### config.mk
export PLATFORM = asap7
export DESIGN_NAME = layer_header_fetch
export DESIGN_NICKNAME = d
export VERILOG_FILES = /design/src/rtl/layer_header_fetch.sv
export SDC_FILE = /design/constraint.sdc
export NUM_CORES = 1
export LEC_CHECK = 0
export BUFFER_PORTS_ARGS = -buffer_cell BUFx2_ASAP7_75t_R
export CORE_ASPECT_RATIO = 1.4
export CORE_MARGIN = 0.5
export CORE_UTILIZATION = 46
export CORNER = WC
export DETAILED_ROUTE_END_ITERATION = 12
export PLACE_DENSITY = 0.88
export SLEW_MARGIN = 20
export SYNTH_ARGS = -nofsm -noshare
export SYNTH_HDL_FRONTEND = slang
export SYNTH_SLANG_ARGS = --single-unit
### constraint.sdc
# times in ps, capacitances in fF
create_clock -name clk -period 385 [get_ports clk]
set_input_delay 115.5 -clock clk [delete_from_list [all_inputs] [get_ports clk]]
set_output_delay 115.5 -clock clk [all_outputs]
set_load 1 [all_outputs]
### src/rtl/layer_header_fetch.sv
// Scans the per-layer header register file on each start and forwards the
// headers of enabled layers downstream over a valid/ready handshake.
module layer_header_fetch #(
    parameter int NUM_LAYERS = 32,
    parameter int LAYER_W    = 5,
    parameter int ENABLE_BIT = 0
) (
    input  logic               clk,
    input  logic               rst_n,
    input  logic               start,
    input  logic               abort,
    output logic [LAYER_W-1:0] pipe_layer,
    input  logic [127:0]       pipe_allRegisters,
    output logic               hdr_valid,
    input  logic               hdr_ready,
    output logic [127:0]       hdr_data,
    output logic [LAYER_W-1:0] hdr_layer,
    output logic               busy,
    output logic               done
);

    typedef enum logic [2:0] {IDLE, READ, EVAL, OUT, FIN} state_t;

    localparam logic [LAYER_W-1:0] LAST = LAYER_W'(NUM_LAYERS - 1);

    state_t             state, state_nxt;
    logic [LAYER_W-1:0] idx, idx_nxt;
    logic               hdr_valid_nxt;
    logic               load_hdr;

    always_comb begin
        state_nxt     = state;
        idx_nxt       = idx;
        hdr_valid_nxt = hdr_valid;
        load_hdr      = 1'b0;
        case (state)
            IDLE: begin
                idx_nxt = '0;
                if (start) state_nxt = READ;
            end
            READ: state_nxt = EVAL;
            EVAL: begin
                // Read data for idx arrives one cycle after the address, i.e. now.
                if (pipe_allRegisters[ENABLE_BIT]) begin
                    load_hdr      = 1'b1;
                    hdr_valid_nxt = 1'b1;
                    state_nxt     = OUT;
                end else if (idx == LAST) begin
                    state_nxt = FIN;
                end else begin
                    idx_nxt   = idx + LAYER_W'(1);
                    state_nxt = READ;
                end
            end
            OUT: begin
                if (hdr_valid && hdr_ready) begin
                    hdr_valid_nxt = 1'b0;
                    if (idx == LAST) begin
                        state_nxt = FIN;
                    end else begin
                        idx_nxt   = idx + LAYER_W'(1);
                        state_nxt = READ;
                    end
                end
            end
            FIN: begin
                idx_nxt   = '0;
                state_nxt = IDLE;
            end
            default: begin
                idx_nxt   = '0;
                state_nxt = IDLE;
            end
        endcase
        // Abort overrides everything; the last captured payload is kept.
        if (abort) begin
            state_nxt     = IDLE;
            idx_nxt       = '0;
            hdr_valid_nxt = 1'b0;
            load_hdr      = 1'b0;
        end
    end

    always_ff @(posedge clk or negedge rst_n) begin
        if (!rst_n) begin
            state     <= IDLE;
            idx       <= '0;
            hdr_valid <= 1'b0;
            hdr_data  <= '0;
            hdr_layer <= '0;
        end else begin
            state     <= state_nxt;
            idx       <= idx_nxt;
            hdr_valid <= hdr_valid_nxt;
            if (load_hdr) begin
                hdr_data  <= pipe_allRegisters;
                hdr_layer <= idx;
            end
        end
    end

    assign pipe_layer = idx;
    assign busy       = (state == READ) || (state == EVAL) || (state == OUT);
    assign done       = (state == FIN);

endmodule

==> metrics.md, run 1 <==
| Metric | Value |
|---|---|
| Most frequent cells after synthesis | `145 x INVx1, 142 x DFFASRHQNx1, 127 x AND2x2, 96 x AO21x2, 34 x AO21x1` |
| Startpoint class of the critical path | `flip-flop` |
| Total via count after detailed routing | `8464` |
| Maximum fanout along the worst path | `7` |
| Aggregate negative setup slack | `-8858 ps` |
| Largest net degree at the start of global routing | `57` |
| Hold EP | `hdr_data[77]` |
| Port Buffers | `273` |
| Max transition margin | `52.5%` |
| Wire per inst | `2.00 um` |
| Leak | `2240 nW` |
| Crit path capture type | `flip-flop` |
| Deepest level of the CTS H-tree | `4` |
| Clock latency at the later pin of the worst-skew pair | `126 ps` |
| Buffer depth of the longest clock path | `2` |
| Core Footprint | `202 um2` |
| Arrival time reported for the critical path endpoint | `557 ps` |
| Cell depth of the worst flop-to-flop path | `9` |
| Maximum operating frequency | `2.15 GHz` |
| Final hold violations | `0` |
| Required time at the worst-slack endpoint | `477 ps` |
| Cell count of the worst hold path | `2` |
| Effective utilization at floorplan | `47.0%` |
| Vert. Die Dim | `18.0 um` |
| Outcome | `finished with violations` |
| Syn avg cell area | `0.150 um2` |
| Crit-path cells | `BUFx3 > BUFx6f > OR5x2 > BUFx6f > BUFx12f > BUFx12f > BUFx16f > NAND2x2 > OA21x2` |
| Number of DRC violations after detailed routing | `0` |
| Class of the tightest hold or removal check | `input pin to flip-flop` |
| Count leader, synth | `INVx1` |
| Slew Viols, Final | `0` |
| Global routing usage summed across all routing layers | `11.4%` |
| Critical path's largest stage delay | `99 ps` |
| Min-delay src | `pipe_allRegisters[77]` |
| Violations in the final reports | `setup timing` |
| Final estimated routing congestion in global placement | `0.556` |
| Proportion of synthesized chip area in sequential cells | `56.8%` |
| Post-detailed-route count of antenna-violating nets | `0` |
| Area of the mapped netlist | `94.7 um2` |
| Cells after synthesis | `630` |
| Maximum Capacitance Violations | `0` |
| Power density normalized to cell area | `11900 nW/um2` |
| RSZ-0062 raised after global routing | `yes` |
| Final worst path period need | `464 ps` |
| Synth warn | `1` |
| Worst vdd rail ir drop | `0.00637 V` |
| Number of search-and-repair iterations in the first detailed-routing pass | `5` |
| Largest cells by area after synthesis | `DFFASRHQNx1 57%, AND2x2 12%, AO21x2 10%` |
| Number of setup violations in the final report | `176` |
| Clock skew | `8.27 ps` |
| Least setup slack across all paths after layout | `-79.5 ps` |
| Clock-pin slew of the registers on the worst-case setup and hold paths | `25 ps` |
| Wire length of the first global-routing pass | `3440 um` |
| Sum of overflow across all layers after global routing | `0` |
| Non-Filler Instances | `1417` |
| Share of Yosys cell area claimed by the top area cell type | `56.8%` |
| Placed cell count | `1171` |
| Antenna Diode Count | `0` |
| Start of the worst register-to-register path | `state[1]` |
| Final worst-path cycle share | `121%` |
| Number of nets in the finished design | `1413` |
| Slew @ Worst Pin | `152 ps` |
| Critical-path cell with the highest stage delay | `DFFASRHQNx1` |
| Register bit total from synthesis | `142` |
| Register-to-register setup slack | `-79 ps` |
| Placed wire-length estimate after detailed placement | `1570 um` |
| Cell at the root of the clock tree | `BUFx4` |
| Fraction of final layout cells sized beyond drive strength 1 | `62.8%` |
| Clock tree from TritonCTS | `done` |
| Total clock buffers created by CTS | `17` |
| End-of-flow core utilization | `79.0%` |
| Width of the die | `13.1 um` |
| Number of top-level design ports | `274` |
| Primary flip-flop cell chosen by synthesis mapping | `DFFASRHQNx1` |
| Die area | `236 um2` |
| Number of distinct standard cells referenced by the synthesized netlist | `28` |
| Synth async-reset ratio | `100%` |
| Floorplan row count | `62` |
| Number of global-route vias before repair | `7302` |
| Vias per cell | `5.97` |
| CTS sink count | `142` |
| Detailed Route Iter0 Violations | `111` |
| Start-to-end type of the worst setup path | `flip-flop to flip-flop` |
| P&R area growth vs syn | `68.0%` |
| Sum of routed wire length over all layers | `2840 um` |
| Worst r2r dst | `hdr_layer[4]` |
| Dominant cell type by area after synthesis | `DFFASRHQNx1` |
## worst max-delay path, delay by kind of cell (launching register included)
kind                   cells  cell delay, ps
buffers and inverters      6             188
and+or+nand+nor            2             107
DFF                        1              99
AOI/OAI and AO/OA          1              33
## cell usage in the layout (no fill, tap or decap), drive strengths merged
master	instances
OR3	3
OA21	9
DFFASRHQN	142
AO222	1
AOI211	1
TIEHI	142
AO221	2
NAND2	9
NOR2	4
AO21	130
AND2	131
NAND3	2
AND3	7
BUF	540
AO32	2
OR4	2
AND4	4
OR5	2
OAI22	1
INV	159
## registers in the layout, summed over array words and instances (netlist names)
| register | flops |
|---|---|
| hdr_valid | 1 |
| hdr_data | 128 |
| pipe_layer | 5 |
| hdr_layer | 5 |
| state | 3 |
## what timing repair did
item	CTS	global route
setup buffers	74	111
pin swaps	5	64
gates cloned	0	30
setup endpoints to repair	110	277
resized for setup	110	268
endpoints found under the hold margin	12	0
hold buffers	1	0
## layout make-up
class	instances	area [um2]
well taps	124	3.62
tie cells	142	6.21
clock inverters	12	1.02
fillers	686	42.4
repair buffers	520	50.8
multi-input cells	310	33.0
clock buffers	20	3.95
inverters	147	6.66
flip-flops and latches	142	53.8
## where the power goes
group | switching [W] | leakage (nW) | total [W] | internal [W]
clock network | 0.000142 | 97.6 | 0.000321 | 0.000179
registers | 0.0000480 | 315 | 0.000575 | 0.000526
logic | 0.000351 | 1830 | 0.00100 | 0.000648
## cell families after synthesis
| logic type | Yosys count | share of synthesized area [%] |
|---|---|---|
| compound gates | 146 | 15.5 |
| buf+inv | 177 | 11.8 |
| flops | 142 | 56.8 |
| other cells | 1 | 0.0462 |
| simple gates | 164 | 15.8 |
## layer usage
metal	track usage, %	vias up	wire length [um]
M1	-	3070	-
M2	22.5	4406	775
M3	23.8	759	1500
M4	4.15	229	346
M5	5.88	0	218
M6	0	0	0
M7	0	-	0
## through the flow
| step | power, W | hold WS, ps | cell area (um2) | worst slack, ps |
|---|---|---|---|---|
| 2_1_floorplan | 0.00103 | 77.7 | 101 | -25.0 |
| 3_3_place_gp | 0.00124 | 81.5 | 123 | -37.5 |
| 3_5_place_dp | 0.00126 | 81.0 | 123 | -38.9 |
| 4_1_cts | 0.00168 | 13.0 | 135 | -82.4 |
| 5_1_grt | 0.00195 | 8.75 | 159 | -86.5 |
| 6_report | 0.00190 | 16.8 | 159 | -79.5 |
## worst max path at each step
stage               slack [ps]  cells after the start             to                 start
finish                     -79                      9   hdr_layer[4]              state[1]
floorplan                  -25                      7   hdr_data[40]              state[1]
global route               -87                      4           busy              state[1]
global placement           -38                      6  hdr_data[100]  pipe_allRegisters[0]
detailed placement         -39                      7   hdr_data[49]                 abort
CTS                        -82                      4           busy              state[0]
Note: power is estimated with default switching activity, not from simulation.
==> run 2, diff against run 1 <==
--- a/config.mk
+++ b/config.mk
@@ -5,6 +5,7 @@
 export SDC_FILE = /design/constraint.sdc
 export NUM_CORES = 1
 export LEC_CHECK = 0
+export ABC_AREA = 1
 export BUFFER_PORTS_ARGS = -buffer_cell BUFx2_ASAP7_75t_R
 export CORE_ASPECT_RATIO = 1.4
 export CORE_MARGIN = 0.5
==> run 2 against run 1 <==
Compared with the run above: maximum frequency rose by 1.6%; the run still ends with setup timing unresolved; routed wire length is 5.1% lower; core utilization decreased by 2.9 points; critical path type is now flip-flop to primary output; register-to-register slack better by 43 ps; sequential share of layout area increased by 1.6 points; synthesized cell count increased by 1.6%.
==> metrics.md, run 2 <==
| Metric | Value |
|---|---|
| Slew @ Worst Pin | `172 ps (+20.3 ps)` |
| Final hold violations | `0 (unchanged)` |
| Number of setup violations in the final report | `204 (+16%)` |
| Fraction of final layout cells sized beyond drive strength 1 | `46.5% (-16 points)` |
| Buffer depth of the longest clock path | `2 (unchanged)` |
| Crit path capture type | `primary output` |
| Outcome | `finished with violations` |
| Final worst-path cycle share | `119% (-1.9 points)` |
| Dominant cell type by count on the critical path | `BUFx3` |
| Leak | `1750 nW (-22%)` |
| Vias per cell | `5.92 (-0.81%)` |
| Cell depth of the worst flop-to-flop path | `7 (-2)` |
| P&R area growth vs syn | `64.1%` |
| Sum of routed wire length over all layers | `2700 um (-5.1%)` |
| Synth warn | `1 (unchanged)` |
| Placed wire-length estimate after detailed placement | `1600 um (+1.9%)` |
| Detailed Route Iter0 Violations | `147 (+32%)` |
| # fillers | `738 (+7.6%)` |
| Setup crit end | `busy` |
| Most frequent cells after synthesis | `144 x INVx1, 142 x DFFASRHQNx1, 138 x NOR2x1, 135 x AO21x1, 15 x NAND2x1` |
| Number of distinct standard cells referenced by the synthesized netlist | `23 (-18%)` |
| Slew Viols, Final | `0 (unchanged)` |
| Maximum fanout along the worst path | `3 (-4)` |
| Die area | `231 um2 (-2.1%)` |
| Effective utilization at floorplan | `46.4% (-0.63 points)` |
| Total clock buffers created by CTS | `17 (unchanged)` |
| Clock skew | `8.35 ps (+0.0792 ps)` |
| Least setup slack across all paths after layout | `-72.0 ps (+7.48 ps)` |
| Cells after synthesis | `640 (+1.6%)` |
| RSZ-0062 raised after global routing | `yes` |
| Multi-input gate area in the final layout | `30.6 um2 (-7.3%)` |
| Global routing usage summed across all routing layers | `12.3% (+0.90 points)` |
| Deepest level of the CTS H-tree | `4 (unchanged)` |
| Non-Filler Instances | `1444 (+1.9%)` |
| Most common cell after layout, fill and taps aside | `BUFx2` |
| Sum of overflow across all layers after global routing | `0 (unchanged)` |
| Maximum Capacitance Violations | `0 (unchanged)` |
| Start of the worst register-to-register path | `state[0]` |
| Final estimated routing congestion in global placement | `0.572 (+2.9%)` |
| Port Buffers | `273 (unchanged)` |
| Sequential cell area in the final layout | `53.8 um2 (unchanged)` |
| Startpoint class of the critical path | `flip-flop` |
| Area of the mapped netlist | `92.6 um2 (-2.2%)` |
| Commonest cells after routing, fill and taps aside | `344 x BUFx2, 152 x BUFx3, 142 x DFFASRHQNx1, 142 x TIEHIx1, 138 x INVx1` |
| Number of nets in the finished design | `1440 (+1.9%)` |
| Critical-path cell with the highest stage delay | `DFFASRHQNx1` |
| Syn avg cell area | `0.145 um2 (-3.8%)` |
| Register bank with the most flops | `hdr_data` |
| Worst vdd rail ir drop | `0.00612 V (-4.0%)` |
| Clock-pin slew of the registers on the worst-case setup and hold paths | `23 ps (-2 ps)` |
| Proportion of synthesized chip area in sequential cells | `58.1% (+1.3 points)` |
| Switching power share of the total | `32.3% (+3.8 points)` |
| Maximum operating frequency | `2.19 GHz (+1.6%)` |
| Clock tree from TritonCTS | `done` |
| CTS sink count | `142 (unchanged)` |
| Cell-internal power | `0.00143 W (+5.8%)` |
| Width of the die | `13.0 um (-1.0%)` |
| Critical path's largest stage delay | `96 ps (-4 ps)` |
| Synth async-reset ratio | `100% (unchanged)` |
| Class of the tightest hold or removal check | `input pin to async pin` |
| Primary flip-flop cell chosen by synthesis mapping | `DFFASRHQNx1` |
| Required time at the worst-slack endpoint | `270 ps (-208 ps)` |
| Vert. Die Dim | `17.8 um (-1.1%)` |
| Worst r2r dst | `hdr_data[92]` |
| Post-detailed-route count of antenna-violating nets | `0 (unchanged)` |
| Clock latency at the later pin of the worst-skew pair | `125 ps (about the same)` |
| Largest register FFs | `128 (unchanged)` |
| Power density normalized to cell area | `13900 nW/um2 (+17%)` |
| Start-to-end type of the worst setup path | `flip-flop to primary output` |
| Combinational power share | `52.3% (-0.5 points)` |
| Number of DRC violations after detailed routing | `0 (unchanged)` |
| Max transition margin | `46.2% (-6.3 points)` |
| Cell area after placement | `124 um2 (+0.41%)` |
| Core Footprint | `200 um2 (-0.90%)` |
| Arrival time reported for the critical path endpoint | `341 ps (-215 ps)` |
| Portion of total power attributed to sequential cells | `32.3% (+2.0 points)` |
| Critical Path Start | `state[1]` |
| Switching power | `0.000685 W (+26%)` |
| Number of top-level design ports | `274 (unchanged)` |
| Number of search-and-repair iterations in the first detailed-routing pass | `4 (-1)` |
| Largest net degree at the start of global routing | `62 (+8.8%)` |
| Dominant cell type by area after synthesis | `DFFASRHQNx1` |
| Cell at the root of the clock tree | `BUFx4` |
| Count leader, synth | `INVx1` |
| Register bit total from synthesis | `142 (unchanged)` |
| Violations in the final reports | `setup timing` |
| Register-to-register setup slack | `-37 ps (+43 ps)` |
| Floorplan row count | `62 (unchanged)` |
| Crit-path cells | `BUFx3 > NAND2x2 > AND2x2 > BUFx3` |
| Wire length of the first global-routing pass | `3610 um (+5.0%)` |
| Wire per inst | `1.87 um (-6.9%)` |
| Clock group share of total power | `15.4% (-1.5 points)` |
| Placed cell count | `1191 (+1.7%)` |
| Share of Yosys cell area claimed by the top area cell type | `58.1% (+1.3 points)` |
| Largest cells by area after synthesis | `DFFASRHQNx1 58%, NOR2x1 13%, AO21x1 13%` |
| Number of global-route vias before repair | `7818 (+7.1%)` |
| Total via count after detailed routing | `8555 (+1.1%)` |
| Finished Cell Area | `152 um2 (-4.5%)` |
| Final worst path period need | `457 ps (-7.48 ps)` |
| Antenna Diode Count | `0 (unchanged)` |
run 2: changes by cell type in the layout (fill, tap and decap cells not counted), moves of 8 or more:
cell	before	now
AND2x4	53	0
BUFx12f	45	16
NOR2x1	4	115
NAND2x1	3	11
AND2x2	78	4
OAI21x1	0	11
AO21x2	96	0
OA21x2	9	0
NOR2x2	0	26
BUFx2	298	344
AO21x1	34	135
run 2: worst min-delay path by stage:
| stage | to | slack, ps | cells after the start |
|---|---|---|---|
| 2_1_floorplan | hdr_data[0] | 78 | 1 |
| 3_3_place_gp | hdr_data[0] | 82 | 1 |
| 3_5_place_dp | hdr_data[0] | 84 | 1 |
| 4_1_cts | hdr_data[102] | 6 | 1 |
| 5_1_grt | hdr_data[86] | -3 | 1 |
| 6_report | hdr_data[86] | 4 | 1 |
run 2: cells by family after synthesis:
kind of cell,synth area share (%)
other cells,0.0472
simple gates,16.4
compound gates,14.8
flops,58.1
buf+inv,10.6
run 2: layout make-up:
| class | count | area share [%] |
|---|---|---|
| Clock buffer | 21 | 2.67 |
| Sequential cell | 142 | 35.4 |
| Clock inverter | 11 | 0.643 |
| Multi-Input combinational cell | 320 | 20.1 |
| Tap cell | 124 | 2.38 |
| Inverter | 147 | 4.34 |
| Timing Repair Buffer | 537 | 30.3 |
| Tie cell | 142 | 4.09 |
run 2: metrics by stage:
stage                     util (%)  hold WS [ps]  setup TNS, ps  worst slack (ps)  power, W
after floorplan                  -          78.2           -773             -6.91   0.00115
after global placement        62.0          82.0          -2671             -24.6   0.00140
after detailed placement      62.0          84.0          -3318             -31.1   0.00141
after CTS                     70.3          5.67           -507             -71.6   0.00194
after global routing          76.1         -2.88          -4807             -84.9   0.00218
final                         76.1          4.19          -2350             -72.0   0.00212
run 2: critical path: cells and delay by family (launching register included):
| family | cells | cell delay (ps) |
|---|---|---|
| buffers and inverters | 2 | 66 |
| flip-flops | 1 | 96 |
| AND/OR/NAND/NOR | 2 | 55 |
run 2: metal layers:
metal	track usage, %	wire length, um	vias up
M1	-	-	3108
M5	5.25	169	0
M3	27.1	1470	776
M2	23.8	741	4455
M7	0	0	-
M4	4.12	312	216
M6	0	0	0
run 2: power groups by stage:
stage | combinational, W | sequential [W] | clock, W
floorplan | 0.000454 | 0.000699 | 0
global placement | 0.000682 | 0.000715 | 0
detailed placement | 0.000695 | 0.000718 | 0
CTS | 0.000937 | 0.000679 | 0.000324
global route | 0.00115 | 0.000692 | 0.000338
finish | 0.00111 | 0.000685 | 0.000325
run 2: repair_timing:
| action | 4_1_cts | 5_1_grt |
|---|---|---|
| hold buffers | 0 | 0 |
| endpoints found under the setup margin | 141 | 243 |
| gates resized for setup | 118 | 113 |
| setup buffers | 131 | 69 |
| cloned | 0 | 21 |
| hold endpoints to repair | 0 | 0 |
| pin swaps | 2 | 6 |
